--- src/rtl/mult_accumulator_pkg.sv ---
// Shared constants and FSM state type for the product accumulator.
package mult_accumulator_pkg;

  localparam int PROD_W    = 8;
  localparam int N_DEFAULT = 4;

  typedef enum logic {
    ST_ACC  = 1'b0,
    ST_DONE = 1'b1
  } state_e;

endpackage

--- src/rtl/mult_accumulator.sv ---
// Sums groups of N unsigned products and holds each group sum until taken downstream.
// Result valid 1 cycle after the Nth accept; input stalls (in_ready=0) while a sum is held.
module mult_accumulator #(
  parameter int N      = mult_accumulator_pkg::N_DEFAULT,
  parameter int PROD_W = mult_accumulator_pkg::PROD_W,
  parameter int ACC_W  = PROD_W + $clog2(N)
) (
  input  logic              clk,
  input  logic              rst,
  input  logic              clear,
  input  logic              in_valid,
  output logic              in_ready,
  input  logic [PROD_W-1:0] in_product,
  output logic              out_valid,
  input  logic              out_ready,
  output logic [ACC_W-1:0]  out_sum
);
  import mult_accumulator_pkg::*;

  localparam int             CNT_W    = $clog2(N);
  localparam logic [CNT_W-1:0] CNT_LAST = CNT_W'(N - 1);

  state_e             state_q, state_d;
  logic [ACC_W-1:0]   acc_q, acc_d;
  logic [CNT_W-1:0]   cnt_q, cnt_d;
  logic               in_hs, out_hs;

  // Handshake flags are masked by rst so nothing transfers during reset.
  always_comb begin
    in_ready  = (state_q == ST_ACC) && !rst;
    out_valid = (state_q == ST_DONE) && !rst;
    out_sum   = acc_q;
    in_hs     = in_valid && in_ready;
    out_hs    = out_valid && out_ready;
  end

  always_comb begin
    state_d = state_q;
    acc_d   = acc_q;
    cnt_d   = cnt_q;
    if (clear) begin
      state_d = ST_ACC;
      acc_d   = '0;
      cnt_d   = '0;
    end else begin
      case (state_q)
        ST_ACC: begin
          if (in_hs) begin
            acc_d = acc_q + ACC_W'(in_product);
            if (cnt_q == CNT_LAST) begin
              cnt_d   = '0;
              state_d = ST_DONE;
            end else begin
              cnt_d = cnt_q + 1'b1;
            end
          end
        end
        ST_DONE: begin
          if (out_hs) begin
            state_d = ST_ACC;
            acc_d   = '0;
            cnt_d   = '0;
          end
        end
        default: begin
          state_d = ST_ACC;
          acc_d   = '0;
          cnt_d   = '0;
        end
      endcase
    end
  end

  always_ff @(posedge clk) begin
    if (rst) begin
      state_q <= ST_ACC;
      acc_q   <= '0;
      cnt_q   <= '0;
    end else begin
      state_q <= state_d;
      acc_q   <= acc_d;
      cnt_q   <= cnt_d;
    end
  end

endmodule

--- config.mk ---
export PLATFORM = ihp-sg13g2
export DESIGN_NAME = mult_accumulator
export DESIGN_NICKNAME = d
export VERILOG_FILES = /design/src/rtl/mult_accumulator_pkg.sv /design/src/rtl/mult_accumulator.sv
export SDC_FILE = /design/constraint.sdc
export NUM_CORES = 1
export LEC_CHECK = 0
export ABC_AREA = 1
export BUFFER_PORTS_ARGS = -buffer_cell sg13g2_buf_4
export CAP_MARGIN = 10
export CORE_AREA = 18 18 81 84
export DETAILED_ROUTE_END_ITERATION = 7
export DIE_AREA = 0 0 99 102
export HOLD_SLACK_MARGIN = 0.03
export PLACE_DENSITY = 0.73
export SLEW_MARGIN = 20
export SYNTH_ARGS = -nofsm -noshare
export SYNTH_HDL_FRONTEND = slang
export SYNTH_SLANG_ARGS = --single-unit
--- constraint.sdc ---
create_clock -name clk -period 3 [get_ports clk]
set_clock_uncertainty 0.1 [all_clocks]
set_input_delay 0.6 -clock clk [delete_from_list [all_inputs] [get_ports clk]]
set_output_delay 0.6 -clock clk [all_outputs]
set_load 0.005 [all_outputs]
==> results of run 1 <==
[registers in the layout, summed over array words and instances, names as in the netlist]
signal,count
out_sum,10
cnt_q,2
state_q,1
[synth_stat cells]
| cell type | n | area (sq um) |
|---|---|---|
| nand2_2 | 8 | 87.1 |
| and3_1 | 1 | 12.7 |
| o21ai_1 | 7 | 63.5 |
| or2_2 | 2 | 21.8 |
| inv_1 | 10 | 54.4 |
| nor2b_1 | 2 | 18.1 |
| tiehi | 1 | 7.26 |
| nand3b_1 | 1 | 12.7 |
| xor2_1 | 2 | 29.0 |
| a21oi_1 | 18 | 163 |
| dfrbpq_1 | 13 | 637 |
| nand2b_1 | 2 | 18.1 |
| nor2_1 | 11 | 79.8 |
| nor4_1 | 1 | 10.9 |
| a21o_1 | 1 | 12.7 |
| inv_2 | 1 | 7.26 |
| nand2b_2 | 1 | 14.5 |
| nand2_1 | 24 | 174 |
| nor2_2 | 1 | 10.9 |
| nand4_1 | 1 | 10.9 |
| nor2b_2 | 1 | 12.7 |
| nand3_1 | 6 | 54.4 |
[power by group through the flow]
stage               Combinational [mW]  Clock, mW  Sequential [mW]
floorplan                       0.0198          0            0.242
global placement                0.0370          0            0.242
detailed placement              0.0378          0            0.243
CTS                             0.0380     0.0607            0.237
global route                    0.0424     0.0679            0.236
finish                          0.0379     0.0580            0.237
[cell usage in the layout (no fill, tap or decap), drive strengths merged]
master	count
xor2	2
dfrbpq	13
nand3b	1
nor2	12
or2	2
nor2b	3
tiehi	13
a21o	1
and3	1
o21ai	7
a21oi	18
nand2b	3
nand2	32
inv	12
nand4	1
buf	29
nor4	1
nand3	6
[path summary, 6_finish.rpt]
| path | from | to | slack [ns] | cells after the start |
|---|---|---|---|---|
| setup reg to reg | out_sum[0]$_SDFFE_PP0P_ | out_sum[9]$_SDFFE_PP0P_ | 1.60 | 13 |
| hold / removal | cnt_q[1]$_SDFFE_PP0P_ | cnt_q[1]$_SDFFE_PP0P_ | 0.21 | 2 |
| hold reg to reg | cnt_q[1]$_SDFFE_PP0P_ | cnt_q[1]$_SDFFE_PP0P_ | 0.21 | 2 |
| setup / recovery | in_product[0] | out_sum[9]$_SDFFE_PP0P_ | 1.35 | 14 |
[per-stage QoR]
stage               hold WS [ns]  instances  area [sq um]  setup slack (ns)  power, mW
global placement           0.176        153          1960              1.19      0.279
global route               0.227        157          2000              1.22      0.347
detailed placement         0.188        153          1960              1.15      0.280
finish                     0.208        157          2000              1.35      0.333
floorplan                  0.165        127          1600              1.33      0.262
CTS                        0.210        157          2000              1.35      0.336
[layer usage]
layer | vias up | track usage, %
Metal5 | - | 0
Metal3 | 11 | 6.39
Metal2 | 328 | 12.2
Metal1 | 458 | -
Metal4 | 0 | 0
[cell families (layout without fill, tap and decap cells)]
family                    count (synthesis)  after routing  share of synthesized area, %
xor gates and xnor gates                  2              2                          1.92
other                                     1             13                         0.480
buffers and inverters                    11             41                          4.08
and+or+nand+nor                          62             62                          35.6
DFF                                      13             13                          42.1
AOI/OAI and AO/OA                        26             26                          15.8
[tightest hold or removal path: cells and delay by family, from the launching register on]
family | cells | cell delay, ns
compound gates | 1 | 0.04
simple gates | 1 | 0.04
flops | 1 | 0.20
[cell type report]
class / count / area share [%]
Multi-Input combinational cell: 90 / 40.5
Sequential cell: 13 / 31.9
Timing Repair Buffer: 26 / 18.2
Tie cell: 13 / 4.73
Inverter: 11 / 3.09
Clock buffer: 3 / 1.36
Clock inverter: 1 / 0.273
==> key figures, run 1 <==
Detailed routing
  • Final WL: 3020 um
  • Iter 0 DRT Violations: 54
  • Vias per cell: 5.08
  • Wirelength per Cell: 19.2 um
  • Top sig layer: Metal4
  • WL Metal3: 1290 um
  • Drt pass-1 iters: 4
  • Metal2 wire length: 1670 um
  • Vias: 797
  • Metal4 wire length: 64 um
  • # DRC: 0
  • Final antenna-violating net count: 0

CTS
  • Sink Count: 13
  • # hold bufs at CTS: 0
  • Clk pin slew, worst setup/hold paths: 0.07 ns
  • Buffer depth of the longest clock path: 2
  • Clock Latency Late Sink: 0.18 ns
  • CTS Buf Count: 3
  • CTS tree: built
  • H-tree levels: 1
  • Post-CTS Resized: 0
  • Root buf cell: buf_2
  • Setup Fix Bufs, Post-CTS: 0

Timing
  • Final Max Slew Viols: 0
  • RSZ-0062 raised after global routing: no
  • Hold Violations, Final: 0
  • Setup TNS: 0 ns
  • Max-fanout violation count: 0
  • Achievable Freq: 605 MHz
  • Crit path time final: 1.65 ns
  • Final setup violation count: 0
  • Period Utilization, post-route: 55.1%
  • Max_slew headroom: 93.4%
  • Slew @ Worst Pin: 0.166 ns

Setup path
  • CP Max Fanout: 4
  • Max incr delay on CP: 0.17 ns
  • Worst EP required: 2.97 ns
  • Crit path DAT: 1.62 ns
  • Critical path, cell by cell: buf_4, nand2_2, o21ai_1, nand2_2, nand2_2, nand2_2, nand2_2, nand3_1, nand2_2, nand2_2, nand2_2, nand3_1, nand2b_2, nor2b_2
  • Critical Path Start Type: input pin
  • Slowest cell on crit path: o21ai_1
  • Top delay family on crit path: simple AND/OR/NAND/NOR gates
  • WS Path Type: input pin to flop
  • Most common cell on crit path: nand2_2
  • CP Buf/Inv Count: 1
  • Critical Path End Type: flop

Placement
  • IO Port Bufs: 24
  • DP Wirelength: 2480 um
  • RePlAce Congestion: 0.509

Yosys
  • Avg Inst Size Synth: 13.2 sq um
  • Post-synthesis register bit count: 13
  • Library cells used by synthesis: 22
  • Yosys Warn Count: 1
  • Seq/Total Area, Yosys: 42.1%
  • Synthesized area: 1510 sq um
  • Syn Inst Count: 115

Status
  • Outcome: finished, final reports clean

Layout
  • Layout fillers: 254
  • Reg area: 637 sq um
  • Antenna Cells: 0
  • Multi-input logic area: 807 sq um
  • Layout area overhead: 31.9%
  • Final #Nets: 171
  • Final Core Density: 49.8%
  • Share of layout cells above drive strength 1: 26.1%

Power
  • Reg power frac: 71.2%
  • Net Sw Frac: 17.5%
  • Clock Power Share: 17.4%
  • PwrDens: 167 nW/um^2
  • Net Sw Power: 58.3 uW
  • Gate power share: 11.4%
  • Maximum vdd drop: 1.42 mV
  • Int Pwr: 275 uW
  • Leakage: 133 nW

Die
  • Core area: 4010 sq um
  • Row cnt: 17
  • Tap Cells: 0
  • Die ar.: 10100 sq um
  • Initial core utilization: 37.7%
  • Die Wd: 99 um
  • Height of the die: 102 um
  • Io pins: 25

Flow run
  • Maximum capacitance violations: 0

Global route
  • Largest net degree at the start of global routing: 9
  • Initial antenna violation count: 0
  • Total congestion overflow: 0
  • Vias in the first global route: 799
  • Gr usage total: 4.50%
  • First-pass GRT wire length: 4900 um

Worst hold path
  • HP Class: flop to flop
(Power assumes the default switching activity.)
==> inputs of run 2 (changes only) <==
PLACE_DENSITY = 0.75   (was 0.73)
clock period = 1.4 ns   (was 3 ns; I/O delays follow)
==> run 2 against run 1 <==
Effect of this change: via count increased by 11%; sequential power rose by 110%; power rose by 120%; routed wire length rose by 7.5%; largest cell class unchanged.
==> key figures, run 2 (synthesis gave the netlist of run 1 again) <==
Power
  • Net Sw Power: 138 uW (+140%)
  • Reg power frac: 69.4% (-1.8 points)
  • Clock Power Share: 18.2% (+0.8 points)
  • Net Sw Frac: 18.9% (+1.4 points)
  • Int Pwr: 593 uW (+120%)
  • Gate power share: 12.4% (+1.0 points)
  • Maximum vdd drop: 17.0 mV (+1100%)
  • PwrDens: 341 nW/um^2 (+100%)
  • Leakage: 127 nW (-4.4%)

Layout
  • Max reg flops: 10 (unchanged)
  • Layout area overhead: 41.6%
  • Share of layout cells above drive strength 1: 27.6% (+1.5 points)
  • Most common cell after layout, fill and taps aside: buf_4
  • Final std cells w/o fill: 174 (+11%)
  • Most frequent cells in the layout: buf_4, nand2_1, buf_1
  • Final #Nets: 188 (+9.9%)
  • Antenna Cells: 0 (unchanged)

Global route
  • Total congestion overflow: 0 (unchanged)
  • Largest net degree at the start of global routing: 9 (unchanged)
  • Metal4 Use GR: 0% (unchanged)
  • First-pass GRT wire length: 5610 um (+14%)
  • Initial antenna violation count: 0 (unchanged)
  • Gr usage total: 5.06% (+0.56 points)
  • Metal2 GRT Util: 14.3% (+2.2 points)
  • Vias in the first global route: 917 (+15%)
  • Gr busiest metal: Metal2
  • Metal3 usage: 6.69% (+0.30 points)

CTS
  • Sink Count: 13 (unchanged)
  • Clock Latency Late Sink: 0.19 ns (about the same)
  • Root buf cell: buf_2
  • Buffer depth of the longest clock path: 2 (unchanged)
  • Clk pin slew, worst setup/hold paths: 0.10 ns (+0.03 ns)
  • CTS tree: built
  • H-tree levels: 1 (unchanged)
  • CTS Buf Count: 3 (unchanged)

Timing
  • Achievable Freq: 756 MHz
  • Period Utilization, post-route: 94.5%
  • Max_slew headroom: 93.3% (about the same)
  • Final setup violation count: 0 (unchanged)
  • Slew @ Worst Pin: 0.167 ns (+0.000948 ns)
  • PnR worst setup slack: 0.0764 ns (-1.27 ns)
  • Max-fanout violation count: 0 (unchanged)
  • Crit path time final: 1.32 ns
  • Hold Violations, Final: 0 (unchanged)
  • Final Max Slew Viols: 0 (unchanged)
  • RSZ-0062 raised after global routing: yes
  • Hold Slack: 0.208 ns (+0.000501 ns)
  • Setup TNS: 0 ns (unchanged)

Setup path
  • Critical path, cell by cell: nor2_2, o21ai_1, nand2_2, nand2_2, nand2_2, nand2_2, nand3_1, nand2_2, nand2_2, nand2_2, nand3_1, nand2b_2, nor2b_2
  • Reg2Reg Capture Point: out_sum[9]$_SDFFE_PP0P_
  • Critical Path End Type: flop
  • Reg-to-reg slack, setup: 0.08 ns (-1.52 ns)
  • Crit path to: out_sum[9]$_SDFFE_PP0P_
  • Top delay family on crit path: simple AND/OR/NAND/NOR gates
  • Crit path DAT: 1.30 ns (-0.32 ns)
  • Slowest cell on crit path: dfrbpq_2
  • WS Path Type: flop to flop
  • Crit path from: out_sum[1]$_SDFFE_PP0P_
  • Most common cell on crit path: nand2_2
  • CP Buf/Inv Count: 0 (-1)
  • Worst EP required: 1.38 ns (-1.59 ns)
  • Max incr delay on CP: 0.23 ns (+0.06 ns)
  • Levels on crit path: 13 (-1)
  • Worst-case reg-to-reg path depth: 13 (unchanged)
  • Critical Path Start Type: flop
  • CP Max Fanout: 4 (unchanged)
  • R2r startpoint: out_sum[1]$_SDFFE_PP0P_

Detailed routing
  • Vias per cell: 5.08 (about the same)
  • Final WL: 3250 um (+7.5%)
  • # DRC: 0 (unchanged)
  • Drt pass-1 iters: 4 (unchanged)
  • Wirelength per Cell: 18.6 um (-3.0%)
  • Final antenna-violating net count: 0 (unchanged)
  • Iter 0 DRT Violations: 92 (+70%)
  • Vias: 884 (+11%)

Die
  • Row cnt: 17 (unchanged)
  • Height of the die: 102 um (unchanged)
  • Initial core utilization: 37.7% (unchanged)
  • Io pins: 25 (unchanged)
  • Die Wd: 99 um (unchanged)
  • Die ar.: 10100 sq um (unchanged)
  • Core area: 4010 sq um (unchanged)
  • Tap Cells: 0 (unchanged)

Placement
  • RePlAce Congestion: 0.521 (+2.4%)
  • IO Port Bufs: 24 (unchanged)
  • DP Wirelength: 2670 um (+7.7%)
  • Pre-CTS setup slack: -0.0854 ns (-1.24 ns)
  • Placed insts: 165 (+7.8%)

Worst hold path
  • Min-delay src: clear
  • HP Class: input pin to flop
  • Hold path depth: 4 (+2)

Flow run
  • Maximum capacitance violations: 0 (unchanged)

Status
  • Outcome: finished, final reports clean
run 2: per-layer routing:
layer   wire, um  part of all wire [%]
Metal2      1860                    57
Metal3      1220                    38
Metal4       163                   5.0
Metal5         0                     0
run 2: worst min-delay path by stage:
| stage | to | slack (ns) |
|---|---|---|
| floorplan | cnt_q[1]$_SDFFE_PP0P_ | 0.17 |
| global placement | cnt_q[1]$_SDFFE_PP0P_ | 0.18 |
| detailed placement | cnt_q[1]$_SDFFE_PP0P_ | 0.19 |
| CTS | cnt_q[0]$_SDFFE_PP0P_ | 0.20 |
| global route | cnt_q[0]$_SDFFE_PP0P_ | 0.23 |
| finish | cnt_q[0]$_SDFFE_PP0P_ | 0.21 |
run 2: worst min-delay path, cell delays in order:
cell     delay (ns)
buf_4          0.06
nor2_1         0.04
o21ai_1        0.04
a21oi_1        0.03
run 2: power by group through the flow:
stage	combinational, mW	clock, mW	sequential (mW)
after global routing	0.103	0.151	0.506
after global placement	0.0840	0	0.519
final	0.0906	0.133	0.507
after CTS	0.0870	0.139	0.506
after detailed placement	0.0865	0	0.520
after floorplan	0.0423	0	0.519
run 2: area by class of cell:
class,instances,area (sq um)
clock inverter,1,5.44
inverter,11,61.7
multi-input combinational,90,826
sequential,13,640
timing repair buffer,43,488
clock buffer,3,27.2
tie,13,94.3
fill,244,1870
run 2: through the flow:
step / total power, mW / area (sq um) / utilization [%]
after floorplan: 0.561 / 1600 / -
after global placement: 0.603 / 2050 / 51.1
after detailed placement: 0.606 / 2050 / 51.1
after CTS: 0.732 / 2080 / 51.9
after global routing: 0.760 / 2140 / 53.4
final: 0.731 / 2140 / 53.4
run 2: repair_timing:
action / CTS / global route
gates resized for setup: 0 / 7
hold buffers: 0 / 0
hold endpoints to repair: 0 / 0
setup buffers: 0 / 5
endpoints found under the setup margin: 0 / 4
==> inputs of run 3 (changes only) <==
CAP_MARGIN = not set   (was 10)
CELL_PAD_IN_SITES_DETAIL_PLACEMENT = 1   (was not set)
CELL_PAD_IN_SITES_GLOBAL_PLACEMENT = 2   (was not set)
CORE_AREA = 18 18 93 96   (was 18 18 81 84)
DIE_AREA = 0 0 111 114   (was 0 0 99 102)
PLACE_DENSITY = 0.84   (was 0.75)
==> run 3 against run 2 <==
Effect of this change: non-clock buffer count fell by 1; core utilization fell by 15 points; critical path depth did not move; worst setup slack improved by 0.034 ns; routed wire length rose by 4.1%; critical path type unchanged.
==> key figures, run 3 (synthesis gave the netlist of run 1 again) <==
Setup path
  • Critical path, cell by cell: nor2_2, o21ai_1, nand2_2, nand2_2, nand2_2, nand2_2, nand3_1, nand2_2, nand2_2, nand2_2, nand3_1, nand2b_2, nor2b_2
  • Critical Path Start Type: flop
  • Slowest cell on crit path: dfrbpq_2
  • WS Path Type: flop to flop
  • Most common cell on crit path: nand2_2
  • Max incr delay on CP: 0.22 ns (about the same)
  • R2r startpoint: out_sum[1]$_SDFFE_PP0P_
  • Critical Path End Type: flop
  • Worst-case reg-to-reg path depth: 13 (unchanged)
  • CP Max Fanout: 4 (unchanged)
  • Top delay family on crit path: simple AND/OR/NAND/NOR gates
  • Crit path DAT: 1.25 ns (-0.05 ns)
  • Worst EP required: 1.36 ns (-0.02 ns)
  • Crit path to: out_sum[9]$_SDFFE_PP0P_
  • Crit path from: out_sum[1]$_SDFFE_PP0P_
  • Levels on crit path: 13 (unchanged)
  • Reg-to-reg slack, setup: 0.11 ns (+0.03 ns)
  • CP Buf/Inv Count: 0 (unchanged)
  • Reg2Reg Capture Point: out_sum[9]$_SDFFE_PP0P_

Layout
  • Most frequent cells in the layout: buf_4, nand2_1, a21oi_1, buf_1, tiehi
  • Most common cell after layout, fill and taps aside: buf_4
  • Antenna Cells: 0 (unchanged)
  • Share of layout cells above drive strength 1: 25.4% (-2.2 points)
  • Layout area overhead: 41.1%
  • Design area: 2140 sq um (-0.34%)
  • Layout fillers: 438 (+80%)
  • Max reg flops: 10 (unchanged)
  • Final #Nets: 187 (-0.53%)
  • Final Core Density: 38.0% (-15 points)

Global route
  • Gr usage total: 4.00% (-1.1 points)
  • Largest net degree at the start of global routing: 9 (unchanged)
  • First-pass GRT wire length: 5570 um (-0.64%)
  • Initial antenna violation count: 0 (unchanged)
  • Vias in the first global route: 932 (+1.6%)
  • Total congestion overflow: 0 (unchanged)

Timing
  • Hold Violations, Final: 0 (unchanged)
  • Setup TNS: 0 ns (unchanged)
  • Crit path time final: 1.29 ns (-0.0337 ns)
  • Slew @ Worst Pin: 0.192 ns (+0.0244 ns)
  • Max-fanout violation count: 0 (unchanged)
  • Final setup violation count: 0 (unchanged)
  • Max_slew headroom: 92.4% (-0.97 points)
  • Achievable Freq: 775 MHz (+2.6%)
  • RSZ-0062 raised after global routing: yes
  • Period Utilization, post-route: 92.1% (-2.4 points)
  • Final Max Slew Viols: 0 (unchanged)

Placement
  • DP Wirelength: 2780 um (+4.2%)
  • RePlAce Congestion: 0.490 (-6.0%)
  • Placed instance area: 2050 sq um (unchanged)
  • IO Port Bufs: 24 (unchanged)

Die
  • Die ar.: 12700 sq um (+25%)
  • Tap Cells: 0 (unchanged)
  • Core area: 5620 sq um (+40%)
  • Initial core utilization: 26.9% (-11 points)
  • Height of the die: 114 um (+12%)
  • Io pins: 25 (unchanged)
  • Row cnt: 20 (+3)
  • Die Wd: 111 um (+12%)

CTS
  • Sink Count: 13 (unchanged)
  • H-tree levels: 1 (unchanged)
  • Root buf cell: buf_4
  • CTS tree: built
  • Buffer depth of the longest clock path: 2 (unchanged)
  • # hold bufs at CTS: 0 (unchanged)
  • CTS Buf Count: 3 (unchanged)
  • Clock Latency Late Sink: 0.18 ns (about the same)
  • Clk pin slew, worst setup/hold paths: 0.05 ns (-0.05 ns)

Power
  • Maximum vdd drop: 1.93 mV (-89%)
  • PwrDens: 361 nW/um^2 (+6.0%)
  • Leakage: 209 nW (+64%)

Detailed routing
  • Final WL: 3380 um (+4.1%)
  • Vias per cell: 5.00 (-1.6%)
  • # DRC: 0 (unchanged)
  • Drt pass-1 iters: 4 (unchanged)
  • Iter 0 DRT Violations: 57 (-38%)
  • Final antenna-violating net count: 0 (unchanged)
  • Wirelength per Cell: 19.5 um (+4.7%)
  • Vias: 865 (-2.1%)

Status
  • Outcome: finished, final reports clean

Flow run
  • Maximum capacitance violations: 0 (unchanged)

Worst hold path
  • HP Class: input pin to flop
  • Hold path depth: 4 (unchanged)
[run 3: cell count changes in the layout (fill, tap and decap cells not counted)]
cell | previous run | this run
nand2_2 | 9 | 8
buf_4 | 24 | 27
a21oi_2 | 2 | 0
nand2_1 | 23 | 24
a21oi_1 | 16 | 18
buf_2 | 4 | 0
[run 3: power by group]
group	switching, mW	internal, mW
Sequential	0.00393	0.508
Clock	0.0888	0.0815
Combinational	0.0457	0.0432
[run 3: what timing repair did]
item	4_1_cts	5_1_grt
setup buffers	0	4
hold endpoints to repair	0	0
setup endpoints to repair	0	4
gates resized for setup	0	3
[run 3: tightest hold or removal path: stages]
cell,delay (ns)
buf_4,0.06
nor2_1,0.04
o21ai_1,0.04
a21oi_1,0.03
[run 3: worst min path at each step]
stage | start | endpoint | slack [ns]
after floorplan | cnt_q[1]$_SDFFE_PP0P_ | cnt_q[1]$_SDFFE_PP0P_ | 0.17
after global placement | cnt_q[1]$_SDFFE_PP0P_ | cnt_q[1]$_SDFFE_PP0P_ | 0.18
after detailed placement | cnt_q[1]$_SDFFE_PP0P_ | cnt_q[1]$_SDFFE_PP0P_ | 0.20
after CTS | clear | cnt_q[0]$_SDFFE_PP0P_ | 0.20
after global routing | clear | cnt_q[0]$_SDFFE_PP0P_ | 0.21
final | clear | cnt_q[0]$_SDFFE_PP0P_ | 0.21
[run 3: metal layers]
metal   part of all wire [%]  GRT usage [%]  wire length [um]  up-vias
Metal4                   1.0              0                35        0
Metal1                     -              -                 -      489
Metal3                    40           5.72              1350       12
Metal5                     0              0                 0        -
Metal2                    59           11.1              2000      364
[run 3: final cells by class]
type	count	area, sq um	share of cell area (%)
Tie cell	13	94.3	4.42
Timing Repair Buffer	42	479	22.4
Clock inverter	1	5.44	0.255
Multi-Input combinational cell	90	811	38.0
Inverter	11	61.7	2.89
Sequential cell	13	640	30.0
Clock buffer	3	43.5	2.04
[run 3: through the flow]
stage / power, mW / setup slack [ns] / std cells / hold WS, ns
finish: 0.772 / 0.110 / 173 / 0.207
global route: 0.814 / -0.0266 / 173 / 0.214
CTS: 0.783 / 0.0790 / 169 / 0.198
detailed placement: 0.607 / -0.0444 / 165 / 0.202
global placement: 0.605 / -0.0145 / 165 / 0.177
floorplan: 0.561 / 0.0466 / 127 / 0.165
